`src/rtl/count_sweep_ctrl_if.sv`:
```
// Bundle of the sweep controller's host-side controls and counter-side
// signals. The master side (host plus counter) drives the requests and the
// counter value. The slave side (the sequencer) drives the counter controls
// and the status flags.
interface count_sweep_ctrl_if #(
    parameter int WIDTH  = 4,
    parameter int PASS_W = 4
);
    // host requests
    logic              start;
    logic              abort;
    logic [WIDTH-1:0]  lo;
    logic [WIDTH-1:0]  hi;
    logic [PASS_W-1:0] passes;
    // counter feedback
    logic [WIDTH-1:0]  cnt;
    // counter controls
    logic              load;
    logic [WIDTH-1:0]  vf;
    logic              dir;
    // status
    logic              busy;
    logic              done;
    logic              err;

    modport master (
        output start, abort, lo, hi, passes, cnt,
        input  load, vf, dir, busy, done, err
    );

    modport slave (
        input  start, abort, lo, hi, passes, cnt,
        output load, vf, dir, busy, done, err
    );
endinterface

```
`src/rtl/count_sweep_ctrl.sv`:
```
// Ping-pong sweep sequencer for a bidirectional counter with parallel load.
// The counter is driven lo -> hi -> lo for a programmed number of passes.
// Its returned value is compared every sweep cycle with an internal
// expected count. While no sweep runs, the counter is frozen by continuous
// load of the expected count. Every counter control and status output
// comes from a register.
module count_sweep_ctrl #(
    parameter int WIDTH  = 4,
    parameter int PASS_W = 4
) (
    input  logic               clk_i,
    input  logic               rst_i,
    count_sweep_ctrl_if.slave  bus
);

    typedef enum logic [1:0] {
        ST_IDLE = 2'd0,
        ST_LOAD = 2'd1,
        ST_UP   = 2'd2,
        ST_DOWN = 2'd3
    } state_t;

    localparam logic [WIDTH-1:0]  ZERO_W = {WIDTH{1'b0}};
    localparam logic [WIDTH-1:0]  ONE_W  = {{(WIDTH-1){1'b0}}, 1'b1};
    localparam logic [PASS_W-1:0] ZERO_P = {PASS_W{1'b0}};
    localparam logic [PASS_W-1:0] ONE_P  = {{(PASS_W-1){1'b0}}, 1'b1};

    // An empty or inverted window cannot be swept.
    function automatic logic cfg_bad(input logic [WIDTH-1:0] lo_v,
                                     input logic [WIDTH-1:0] hi_v);
        return (hi_v <= lo_v);
    endfunction

    state_t            state_q, state_d;
    logic [WIDTH-1:0]  exp_q, exp_d;
    logic [WIDTH-1:0]  lo_q, lo_d;
    logic [WIDTH-1:0]  hi_q, hi_d;
    logic [PASS_W-1:0] passes_q, passes_d;
    logic [PASS_W-1:0] pc_q, pc_d;
    logic              err_q, err_d;
    logic              done_q, done_d;
    logic              load_q, load_d;
    logic [WIDTH-1:0]  vf_q, vf_d;
    logic              dir_q, dir_d;
    logic              busy_q, busy_d;

    logic              mismatch_s;
    logic              at_top_s;
    logic              at_bottom_s;
    logic              last_pass_s;

    // The counter should hold exactly the expected count in every sweep cycle.
    assign mismatch_s  = (bus.cnt != exp_q);
    // Turn-around points: the edge where the counter reaches hi or lo.
    assign at_top_s    = (exp_q == (hi_q - ONE_W));
    assign at_bottom_s = (exp_q == (lo_q + ONE_W));
    assign last_pass_s = (pc_q == ONE_P);

    // State register.
    always_ff @(posedge clk_i) begin
        if (rst_i) begin
            state_q <= ST_IDLE;
        end else begin
            state_q <= state_d;
        end
    end

    // Datapath and registered-output register bank.
    always_ff @(posedge clk_i) begin
        if (rst_i) begin
            exp_q    <= ZERO_W;
            lo_q     <= ZERO_W;
            hi_q     <= ZERO_W;
            passes_q <= ZERO_P;
            pc_q     <= ZERO_P;
            err_q    <= 1'b0;
            done_q   <= 1'b0;
            load_q   <= 1'b1;
            vf_q     <= ZERO_W;
            dir_q    <= 1'b0;
            busy_q   <= 1'b0;
        end else begin
            exp_q    <= exp_d;
            lo_q     <= lo_d;
            hi_q     <= hi_d;
            passes_q <= passes_d;
            pc_q     <= pc_d;
            err_q    <= err_d;
            done_q   <= done_d;
            load_q   <= load_d;
            vf_q     <= vf_d;
            dir_q    <= dir_d;
            busy_q   <= busy_d;
        end
    end

    // Next-state, expected-count tracking, pass counting and error capture.
    always_comb begin
        state_d  = state_q;
        exp_d    = exp_q;
        lo_d     = lo_q;
        hi_d     = hi_q;
        passes_d = passes_q;
        pc_d     = pc_q;
        err_d    = err_q;
        done_d   = 1'b0;

        if (bus.abort) begin
            // Abort overrides everything. The expected count is kept so the
            // counter freezes where it stopped. err is left untouched.
            state_d = ST_IDLE;
        end else begin
            case (state_q)
                ST_IDLE: begin
                    if (bus.start) begin
                        lo_d     = bus.lo;
                        hi_d     = bus.hi;
                        passes_d = bus.passes;
                        err_d    = 1'b0;
                        if (cfg_bad(bus.lo, bus.hi)) begin
                            err_d = 1'b1;
                        end else if (bus.passes == ZERO_P) begin
                            done_d = 1'b1;
                        end else begin
                            state_d = ST_LOAD;
                        end
                    end else begin
                        state_d = ST_IDLE;
                    end
                end
                ST_LOAD: begin
                    state_d = ST_UP;
                    exp_d   = lo_q;
                    pc_d    = passes_q;
                end
                ST_UP: begin
                    if (mismatch_s) begin
                        err_d   = 1'b1;
                        state_d = ST_IDLE;
                    end else begin
                        exp_d = exp_q + ONE_W;
                        if (at_top_s) begin
                            state_d = ST_DOWN;
                        end else begin
                            state_d = ST_UP;
                        end
                    end
                end
                ST_DOWN: begin
                    if (mismatch_s) begin
                        err_d   = 1'b1;
                        state_d = ST_IDLE;
                    end else begin
                        exp_d = exp_q - ONE_W;
                        if (at_bottom_s) begin
                            pc_d = pc_q - ONE_P;
                            if (last_pass_s) begin
                                state_d = ST_IDLE;
                                done_d  = 1'b1;
                                exp_d   = lo_q;
                            end else begin
                                state_d = ST_UP;
                            end
                        end else begin
                            state_d = ST_DOWN;
                        end
                    end
                end
                default: begin
                    state_d = ST_IDLE;
                end
            endcase
        end
    end

    // Counter controls decoded from the upcoming state, so each output is a register.
    always_comb begin
        load_d = 1'b1;
        vf_d   = exp_d;
        dir_d  = 1'b0;
        busy_d = 1'b0;
        case (state_d)
            ST_IDLE: begin
                load_d = 1'b1;
                vf_d   = exp_d;
            end
            ST_LOAD: begin
                load_d = 1'b1;
                vf_d   = lo_d;
                busy_d = 1'b1;
            end
            ST_UP: begin
                load_d = 1'b0;
                dir_d  = 1'b0;
                busy_d = 1'b1;
            end
            ST_DOWN: begin
                load_d = 1'b0;
                dir_d  = 1'b1;
                busy_d = 1'b1;
            end
            default: begin
                load_d = 1'b1;
                vf_d   = exp_d;
            end
        endcase
    end

    assign bus.load = load_q;
    assign bus.vf   = vf_q;
    assign bus.dir  = dir_q;
    assign bus.busy = busy_q;
    assign bus.done = done_q;
    assign bus.err  = err_q;

endmodule

```
`src/flat_wrapper.sv`:
```
// flat-port wrapper written by rule: the top's interface ports become plain ports
module count_sweep_ctrl_flat 
#(
    parameter int WIDTH  = 4,
    parameter int PASS_W = 4
)
  (clk_i, rst_i, bus_start, bus_abort, bus_lo, bus_hi, bus_passes, bus_cnt, bus_load, bus_vf, bus_dir, bus_busy, bus_done, bus_err);
  count_sweep_ctrl_if #(.WIDTH(WIDTH), .PASS_W(PASS_W)) bus_i ();
  input  logic clk_i;
  input  logic rst_i;
  input wire logic [$bits(bus_i.start)-1:0] bus_start;
  input wire logic [$bits(bus_i.abort)-1:0] bus_abort;
  input wire logic [$bits(bus_i.lo)-1:0] bus_lo;
  input wire logic [$bits(bus_i.hi)-1:0] bus_hi;
  input wire logic [$bits(bus_i.passes)-1:0] bus_passes;
  input wire logic [$bits(bus_i.cnt)-1:0] bus_cnt;
  output wire logic [$bits(bus_i.load)-1:0] bus_load;
  output wire logic [$bits(bus_i.vf)-1:0] bus_vf;
  output wire logic [$bits(bus_i.dir)-1:0] bus_dir;
  output wire logic [$bits(bus_i.busy)-1:0] bus_busy;
  output wire logic [$bits(bus_i.done)-1:0] bus_done;
  output wire logic [$bits(bus_i.err)-1:0] bus_err;
  assign bus_i.start = bus_start;
  assign bus_i.abort = bus_abort;
  assign bus_i.lo = bus_lo;
  assign bus_i.hi = bus_hi;
  assign bus_i.passes = bus_passes;
  assign bus_i.cnt = bus_cnt;
  assign bus_load = bus_i.load;
  assign bus_vf = bus_i.vf;
  assign bus_dir = bus_i.dir;
  assign bus_busy = bus_i.busy;
  assign bus_done = bus_i.done;
  assign bus_err = bus_i.err;
  count_sweep_ctrl #(.WIDTH(WIDTH), .PASS_W(PASS_W)) u_core (.clk_i(clk_i), .rst_i(rst_i), .bus(bus_i));
endmodule
```
`config.mk`:
```
export PLATFORM = ihp-sg13g2
export DESIGN_NAME = count_sweep_ctrl_flat
export DESIGN_NICKNAME = d
export VERILOG_FILES = /design/src/rtl/count_sweep_ctrl_if.sv /design/src/rtl/count_sweep_ctrl.sv /design/src/flat_wrapper.sv
export SDC_FILE = /design/constraint.sdc
export NUM_CORES = 1
export LEC_CHECK = 0
export ABC_AREA = 1
export BUFFER_PORTS_ARGS = -buffer_cell sg13g2_buf_4
export CAP_MARGIN = 10
export CORE_MARGIN = 30
export CORE_UTILIZATION = 40
export DETAILED_ROUTE_END_ITERATION = 7
export PLACE_DENSITY = 0.67
export SETUP_SLACK_MARGIN = 0.1
export SYNTH_ARGS = -nofsm -noshare
export SYNTH_HDL_FRONTEND = slang
export SYNTH_SLANG_ARGS = --single-unit
```
`constraint.sdc`:
```
create_clock -name clk_i -period 1.7 [get_ports clk_i]
set_input_delay 0.34 -clock clk_i [delete_from_list [all_inputs] [get_ports clk_i]]
set_output_delay 0.34 -clock clk_i [all_outputs]
set_load 0.05 [all_outputs]
```
Yosys cells after proc, flatten, opt, wreduce, memory -nomap -nowiden
Index checks and enable logic that the tools add are counted.
{"block": "word_totals", "output_inout_bits": 9, "inputBits": 20, "wordCells": 83, "register_bits": 31}
{"block": "op_classes", "magnitude_cmp": 1, "reduce_logical": 13, "bitwise_logic": 1, "n_addsub": 5, "muxes": 37, "n_eq_ne": 14}
{"operator": "two-way mux 4 bit", "n": 11}
{"operator": "two-way mux 2 bit", "n": 8}
{"operator": "two-way mux 1 bit", "n": 12}
{"operator": "one-hot mux 4 bit (3 select lines)", "n": 1}
{"operator": "subtractor 4 x 1 -> 4 bit, second input constant", "n": 3}
{"operator": "adder 4 x 1 -> 4 bit, second input constant", "n": 2}
{"operator": "equality test 2 bit, second input constant", "n": 4}
{"operator": "equality test 4 bit", "n": 2}
{"operator": "one-hot mux 2 bit (4 select lines)", "n": 1}
{"operator": "one-hot mux 4 bit (2 select lines)", "n": 1}
{"operator": "AND reduction 4 bit", "n": 2}
{"operator": "OR reduction 2 bit", "n": 4}
{"operator": "one-hot mux 1 bit (2 select lines)", "n": 3}
{"operator": "equality test 2 x 1 -> 1 bit, second input constant", "n": 2}
{"operator": "equality test 4 x 1 -> 1 bit, second input constant", "n": 1}
{"operator": "<= comparator 4 bit", "n": 1}
{"operator": "logical NOT 2 bit", "n": 2}
{"operator": "logical NOT 4 bit", "n": 1}
{"operator": "inequality test 2 x 1 -> 1 bit, second input constant", "n": 2}
{"operator": "inequality test 2 bit, second input constant", "n": 2}
{"operator": "inequality test 4 bit", "n": 1}
{"operator": "nonzero test 2 bit", "n": 2}
{"operator": "AND reduction 3 bit", "n": 1}
{"operator": "OR reduction 3 bit", "n": 1}
{"operator": "inverter 1 bit", "n": 1}

Logic depth before layout (Yosys ltp)
Gate-level depths: netlist of the first run.
{"block": "logic_depth", "depth_word": 9, "ltp_mapped": 14, "ltp_nobuf": 13}

Worst setup path after synthesis of the first run
Ideal clock, no wire load.
{"block": "synth_path", "path_kind": "input -> register", "start": "input port bus_cnt[1]", "end": "register u_core.vf_q[3], in the netlist u_core.bus.vf[3]", "required_ns": 1.582, "arrival_time_ns": 1.155, "cell_stages": 13, "setup_slack_ns": 0.427, "n_path_buf": 0, "path_cell_list": "xnor2_1 > nand2_1 > nor2_2 > nand3_1 > nor2_1 > nand2_1 > nand2_1 > nand2_2 > nand2_2 > nand2_2 > nand2_2 > nor2b_2 > nor2b_2"}
{"block": "synth_between", "elab_chain_len": 6, "elab_cells_between_ends": 11}
{"item": "start: declaration", "line": "flat_wrapper.sv:16", "text": "input wire logic [$bits(bus_i.cnt)-1:0] bus_cnt;"}
{"item": "inequality test 4 bit *", "line": "count_sweep_ctrl.sv:53", "text": "assign mismatch_s = (bus.cnt != exp_q);"}
{"item": "two-way mux 2 bit (on tied branches)", "line": "count_sweep_ctrl.sv:150, count_sweep_ctrl.sv:137"}
{"item": "one-hot mux 2 bit (4 select lines)", "line": "count_sweep_ctrl.sv:113", "text": "case (state_q)"}
{"item": "two-way mux 2 bit", "line": "count_sweep_ctrl.sv:108", "text": "if (bus.abort) begin"}
{"item": "equality test 2 x 1 -> 1 bit", "line": "count_sweep_ctrl.sv:182", "text": "case (state_d)"}
{"item": "two-way mux 4 bit *", "line": "count_sweep_ctrl.sv:182"}
{"item": "end signal: assignment", "line": "count_sweep_ctrl.sv:91", "text": "vf_q <= vf_d;"}
{"item": "end: declaration", "line": "count_sweep_ctrl.sv:43", "text": "logic [WIDTH-1:0] vf_q, vf_d;"}
Mark *: on every way between the ends. The rest lies on a longest branch, timed or not.
A chain may end at the register's enable or synchronous reset.

Worst setup path in the final report of the first run
{"block": "layout_path", "start": "register u_core.exp_q[1]", "end": "register u_core.vf_q[3], in the netlist u_core.bus.vf[3]"}
{"block": "layout_between", "elab_chain_len": 7, "elab_cells_between_ends": 19}
{"item": "start: declaration", "line": "count_sweep_ctrl.sv:35", "text": "logic [WIDTH-1:0] exp_q, exp_d;"}
{"item": "start signal: assignment", "line": "count_sweep_ctrl.sv:83", "text": "exp_q <= exp_d;"}
{"item": "subtractor 4 x 1 -> 4 bit (tied with other cells)", "line": "count_sweep_ctrl.sv:154", "text": "exp_d = exp_q - ONE_W;"}
{"item": "two-way mux 4 bit (tied with other cells)", "line": "count_sweep_ctrl.sv:157", "text": "if (last_pass_s) begin"}
{"item": "two-way mux 4 bit (tied with other cells)", "line": "count_sweep_ctrl.sv:155", "text": "if (at_bottom_s) begin"}
{"item": "two-way mux 4 bit / one-hot mux 2 bit (4 select lines) (equally long branches)", "line": "count_sweep_ctrl.sv:150, count_sweep_ctrl.sv:113"}
{"item": "one-hot mux 4 bit (3 select lines) / two-way mux 2 bit (equally long branches)", "line": "count_sweep_ctrl.sv:113, count_sweep_ctrl.sv:108"}
{"item": "two-way mux 4 bit / equality test 2 x 1 -> 1 bit (equally long branches)", "line": "count_sweep_ctrl.sv:108, count_sweep_ctrl.sv:182"}
{"item": "two-way mux 4 bit *", "line": "count_sweep_ctrl.sv:182"}
Marks and branches as above.

==> flow_summary.json, run 1 <==
{
  "wl_metal3_um": 3185,
  "seq_area_frac_synth_pct": 44.64,
  "wl_metal4_um": 122,
  "clk_latency_ps": 230,
  "grt_pass1_wl_um": 10090,
  "ctsResizeCount": 0,
  "ys_ff_latch": 31,
  "post-cts-setup-buffers": 0,
  "yosysWarnings": 1,
  "peakVddDrop_mv": 3.883,
  "grt_setup_unrepaired": "no",
  "setup_tns_ps": 0,
  "routed_wl_um": 6444,
  "row_count": 24,
  "first_pass_iters": 4,
  "tightest_slew_ps": 264.8,
  "worstPathRequired_ps": 1810,
  "internal_power_mw": 1.273,
  "crit_type": "reg -> reg",
  "portBuffers": 28,
  "vias": 1709,
  "cts_buffers": 9,
  "grt-busiest-layer": "Metal2",
  "synth_top_area_cell": "dfrbpq_1",
  "timing.rr.start": "u_core.exp_q[1]",
  "slew_violations": 0,
  "clockBufferDepth": 2,
  "worstPathArrival_ps": 1520,
  "cts-root-buf": "buf_4",
  "clock_power_share_pct": 23.9,
  "setup.worst_path.end_class": "flop",
  "metal2_usage_pct": 9.527,
  "finalSetupViolCount": 0,
  "power_frac_comb_pct": 9.5,
  "cp_slowest_cell": "dfrbpq_1",
  "drt-metal2-wl_um": 3136,
  "dr.first_iter.drc_count": 49,
  "start_util_pct": 40.90,
  "post-route-drc-count": 0,
  "fp.coreArea_um2": 8317,
  "p_leak_nw": 278.7,
  "synth_area_um2": 3402,
  "n_antenna_cell": 0,
  "antenna_found_initial": 0,
  "routedWlPerCell_um": 20.14,
  "holdWs_ps": 268.0,
  "grt_max_degree": 9,
  "slowest_delay_ps": 290,
  "n_fill_cell": 507,
  "switching_share_pct": 17.58,
  "hpwlAfterDp_um": 5256,
  "routed_via_density": 5.341,
  "netSwitchingPower_mw": 0.2715,
  "grtUsageTotal_pct": 3.984,
  "final-hold-violation-count": 0,
  "power_density_nw_per_um2": 373.3,
  "taps": 0,
  "fin_crit_sh_pct": 82.54,
  "yosysMostFrequentCell": "inv_1",
  "crit_path_max_fanout": 8,
  "min_from": "rst_i",
  "synth_ff_type": "dfrbpq_1",
  "synth.distinct_cells": 28,
  "synth.area.top_cells": "dfrbpq_1 (45%), a21oi_1 (8.3%), nand2_1 (7.5%), o21ai_1 (7.5%), inv_1 (5.8%)",
  "die_w_um": 152.2,
  "grt_overflow": 0,
  "antenna_violating_nets_post_route": 0,
  "cts_max_level": 3,
  "drive_above_1_share_pct": 14.37,
  "max_freq_mhz": 712.7,
  "maxCapViolCount": 0,
  "die_h_um": 152.2,
  "ioPinCount": 29,
  "start_kind": "flop",
  "status": "finished, final reports clean",
  "place_congestion": 0.5142,
  "cts_tree": "done",
  "fin_crit_ps": 1403,
  "crit_chain": "xnor2_1, nand2_1, nor2_2, nand3_1, nor2_1, nand2_1, nand2_1, nand2_2, nand2_2, nand2_2, nand2_2, nor2b_2, nor2b_2",
  "synth_commonest_cells": "inv_1 (36), nand2_1 (35), a21oi_1 (31), dfrbpq_1 (31), o21ai_1 (28)",
  "path_clk_slew_ps": 40,
  "use_metal3_pct": 6.714,
  "cts_hold_buf": 0,
  "grt_use_metal4_pct": 0,
  "fin_nets": 341,
  "worst_clock_skew_ps": 5.341,
  "relSlewSlack_pct": 89.44,
  "netlist_instances": 250,
  "synth_top_area_share_pct": 44.64,
  "seqPwrFrac_pct": 66.5,
  "hold_class": "in -> reg",
  "cp_common_cell": "nand2_2",
  "die-area_um2": 23170,
  "first_global_vias": 1696,
  "critPathLaunch": "u_core.exp_q[1]",
  "cts_sinks": 31,
  "drv_fanout": 0,
  "synth.avg_cell_area_um2": 13.61,
  "syn_to_final_growth_pct": 21.60
}
==> cell type report <==
class                      count  area, um2  share of cell area, %
multi-input combinational    174       1579                  38.16
inverter                      37      206.8                  5.000
clock inverter                 1      5.443                 0.1316
sequential                    31       1519                  36.71
clock buffer                   9      130.6                  3.158
timing repair buffer          37      471.7                  11.40
tie                           31      225.0                  5.439
==> cell usage in the layout (no fill, tap or decap), drive strengths merged <==
master,instances
nor2b,3
or3,1
buf,46
nor3,2
nand3b,1
a221oi,1
nand4,2
inv,38
or2,1
nand2b,6
a21oi,31
nor4,2
and2,2
tiehi,31
dfrbpq,31
o21ai,28
nand2,40
xnor2,9
a22oi,5
nor2,25
nand3,13
xor2,2
==> worst max-delay path: cells and delay by family (launching register included) <==
kind | cells | cell delay (ps)
XOR/XNOR | 1 | 140
flip-flops | 1 | 290
AND/OR/NAND/NOR | 12 | 840
==> flip-flops by register name, indices dropped and copies added (netlist names), 2 cells and up <==
name and count:
u_core.hi_q 4, u_core.state_q 2, u_core.passes_q 4, u_core.exp_q 4
u_core.pc_q 4, u_core.lo_q 4, u_core.bus.vf 4
==> cells by family (layout without fill, tap and decap cells) <==
group / after synthesis / count (layout) / share of synthesized area (%)
other cells: 1 / 31 / 0.2133
flops: 31 / 31 / 44.64
xor+xnor: 11 / 11 / 4.694
compound gates: 65 / 65 / 17.76
buf+inv: 44 / 84 / 8.747
simple gates: 98 / 98 / 23.95
==> metrics by stage <==
stage	worst slack (ps)	power [mW]	util, %	instance area, um2	std cells
after floorplan	427.1	1.128	-	3620	280
after global placement	266.1	1.183	48.10	4001	310
after detailed placement	227.4	1.185	48.10	4001	310
after CTS	321.7	1.553	49.74	4137	320
after global routing	150.4	1.600	49.74	4137	320
final	296.9	1.544	49.74	4137	320
==> power groups by stage <==
stage	Combinational, mW	Sequential [mW]	Clock, mW
after global routing	0.164	1.03	0.407
after CTS	0.147	1.03	0.378
final	0.147	1.03	0.370
after global placement	0.145	1.04	0
after detailed placement	0.146	1.04	0
after floorplan	0.0824	1.05	0
==> metal layers <==
layer   share of wire, %  up-vias
Metal1                 -      949
Metal2                49      730
Metal3                49       30
Metal4               1.9        0
Metal5                 0        -
==> worst paths after layout <==
check                                           to  slack (ps)  cells after the start
worst min-delay path               u_core.exp_q[2]         270                      2
worst max register to register    u_core.bus.vf[3]         300                     13
worst min register to register  u_core.passes_q[2]         290                      2
worst max-delay path              u_core.bus.vf[3]         300                     13
No activity file was read; power rests on OpenSTA's default activity.
==> run 2, diff against run 1 <==
--- a/config.mk
+++ b/config.mk
@@ -5,13 +5,13 @@
 export SDC_FILE = /design/constraint.sdc
 export NUM_CORES = 1
 export LEC_CHECK = 0
-export ABC_AREA = 1
+export ABC_AREA = 0
 export BUFFER_PORTS_ARGS = -buffer_cell sg13g2_buf_4
 export CAP_MARGIN = 10
 export CORE_MARGIN = 30
 export CORE_UTILIZATION = 40
 export DETAILED_ROUTE_END_ITERATION = 7
-export PLACE_DENSITY = 0.67
+export PLACE_DENSITY = 0.68
 export SETUP_SLACK_MARGIN = 0.1
 export SYNTH_ARGS = -nofsm -noshare
 export SYNTH_HDL_FRONTEND = slang
==> constraint.sdc (replaced) <==
create_clock -name clk_i -period 1.2 [get_ports clk_i]
set_input_delay 0.24 -clock clk_i [delete_from_list [all_inputs] [get_ports clk_i]]
set_output_delay 0.24 -clock clk_i [all_outputs]
set_load 0.05 [all_outputs]
==> flow_summary.json, run 2 <==
{
  "ff2ff_path_depth": 7,
  "finalSetupViolCount": 14,
  "min_delay_path_depth": 3,
  "cts_buffers": 9,
  "n_antenna_cell": 0,
  "post-route-drc-count": 0,
  "final.setup.worst_slack_ps": -97.00,
  "start_kind": "flop",
  "routedWlPerCell_um": 22.14,
  "synth_commonest_cells": "nand2_1 (33), dfrbpq_1 (31), a21oi_1 (28)",
  "drv_fanout": 0,
  "cts_max_level": 3,
  "endpoint": "u_core.bus.vf[3]",
  "final_cell_mix": "buf_1 (42), buf_4 (37), nand2_1 (32), tiehi (31), dfrbpq_1 (25)",
  "critPathLaunch": "u_core.exp_q[3]",
  "start_util_pct": 41.15,
  "cts_sinks": 31,
  "tightest_slew_ps": 245.6,
  "status": "finished, violations left",
  "slew_violations": 0,
  "p_total_mw": 2.262,
  "hold_class": "in -> reg",
  "place_congestion": 0.5263,
  "max_freq_mhz": 771.0,
  "setup.worst_path.end_class": "flop",
  "synth.distinct_cells": 33,
  "grt_overflow": 0,
  "taps": 0,
  "seq_area_frac_synth_pct": 40.48,
  "antenna_found_initial": 0,
  "clockBufferDepth": 2,
  "n_fill_cell": 549,
  "grt_max_degree": 9,
  "synth_top_area_share_pct": 40.48,
  "cts_tree": "done",
  "fp.coreArea_um2": 9117,
  "r2r_slack_ps": -100,
  "worstPathRequired_ps": 1310,
  "antenna_violating_nets_post_route": 0,
  "synth.area.top_cells": "dfrbpq_1 (40%), a21oi_1 (6.8%), nand2_1 (6.4%), mux2_1 (3.9%), buf_8 (3.8%)",
  "worst_clock_skew_ps": 5.660,
  "holdWs_ps": 181.8,
  "vias": 1898,
  "peakVddDrop_mv": 7.394,
  "layout_commonest_cell": "buf_1",
  "fin_crit_sh_pct": 108.1,
  "r2r-end": "u_core.bus.vf[3]",
  "violations": "negative setup slack",
  "netlist_instances": 243,
  "fin_nets": 364,
  "power_density_nw_per_um2": 479.9,
  "first_pass_iters": 4,
  "synth_ff_type": "dfrbpq_1",
  "yosysMostFrequentCell": "nand2_1",
  "maxCapViolCount": 0,
  "routed_wl_um": 7728,
  "cts-root-buf": "buf_4",
  "crit_path_max_fanout": 4,
  "clk_latency_ps": 230,
  "synth.avg_cell_area_um2": 15.44,
  "ioPinCount": 29,
  "drive_above_1_share_pct": 20.06,
  "yosysWarnings": 1,
  "fin_crit_ps": 1297,
  "hpwlAfterDp_um": 6104,
  "ys_ff_latch": 31,
  "grt_setup_unrepaired": "yes",
  "row_count": 25,
  "synth_top_area_cell": "dfrbpq_1",
  "portBuffers": 28,
  "grtUsageTotal_pct": 4.483,
  "final-hold-violation-count": 0,
  "dr.first_iter.drc_count": 107,
  "path_clk_slew_ps": 40,
  "grt_pass1_wl_um": 12020,
  "relSlewSlack_pct": 90.21,
  "p_leak_nw": 296.5,
  "die-area_um2": 24600,
  "syn_to_final_growth_pct": 25.63,
  "die_w_um": 156.9,
  "first_global_vias": 1953,
  "timing.rr.start": "u_core.exp_q[3]",
  "worstPathArrival_ps": 1400,
  "routed_via_density": 5.438,
  "die_h_um": 156.9,
  "setup_tns_ps": -548.9,
  "crit_type": "reg -> reg",
  "synth_area_um2": 3752
}
[run 2: timing repair]
item                                    4_1_cts  5_1_grt
setup buffers                                 7        2
hold buffers                                  0        0
endpoints found under the setup margin       19       27
gates resized for setup                      14        4
pin swaps                                    16       11
[run 2: logic make-up after synthesis]
group	after synthesis	synth area share, %
DFF	31	40.48
and+or+nand+nor	101	23.99
buffers and inverters	32	11.07
xor gates and xnor gates	10	3.869
muxes	9	4.401
other	1	0.1934
AOI/OAI and AO/OA	59	16.00
[run 2: layout make-up]
type	instances	area, um2	area share (%)
sequential	31	1530	32.45
timing repair buffer	74	816.5	17.32
multi-input combinational	179	1862	39.49
inverter	18	101.6	2.155
clock inverter	1	5.443	0.1155
clock buffer	15	174.2	3.695
tie	31	225.0	4.773
[run 2: power breakdown]
part           switching, mW  total [mW]  internal [mW]
sequential            0.0145        1.44           1.43
combinational          0.119       0.220          0.101
clock                  0.266       0.599          0.332
total                  0.400        2.26           1.86
[run 2: critical path, cell delays in order, from the launching register on]
cell and delay [ps]:
dfrbpq_2 220, xnor2_1 110, nand4_1 130, buf_2 120, nor4_2 110, mux2_1 190, a221oi_1 190, a21oi_1 100
[run 2: metrics by stage]
stage / instance area (um2) / utilization [%] / setup slack (ps) / cells
final: 4714 / 51.70 / -97.00 / 349
after global routing: 4714 / 51.70 / -183.9 / 349
after CTS: 4683 / 51.36 / -53.92 / 347
after detailed placement: 4389 / 48.14 / -147.9 / 324
after global placement: 4389 / 48.14 / -133.1 / 324
after floorplan: 3977 / - / -36.30 / 273
[run 2: worst min-delay path by stage]
stage               slack [ps]          startpoint                 end
detailed placement         300  u_core.passes_q[0]  u_core.passes_q[0]
floorplan                  270  u_core.passes_q[3]  u_core.passes_q[3]
global route               160           bus_hi[1]      u_core.hi_q[1]
finish                     180       bus_passes[3]  u_core.passes_q[3]
CTS                        180           bus_lo[3]      u_core.lo_q[3]
global placement           290  u_core.passes_q[0]  u_core.passes_q[0]
[run 2: routing by layer]
metal / global-route usage [%] / wire length, um / vias to the layer above
Metal2: 10.55 / 3894 / 835
Metal3: 7.678 / 3689 / 31
Metal1: - / - / 1032
Metal5: 0 / 0 / -
Metal4: 0 / 144 / 0
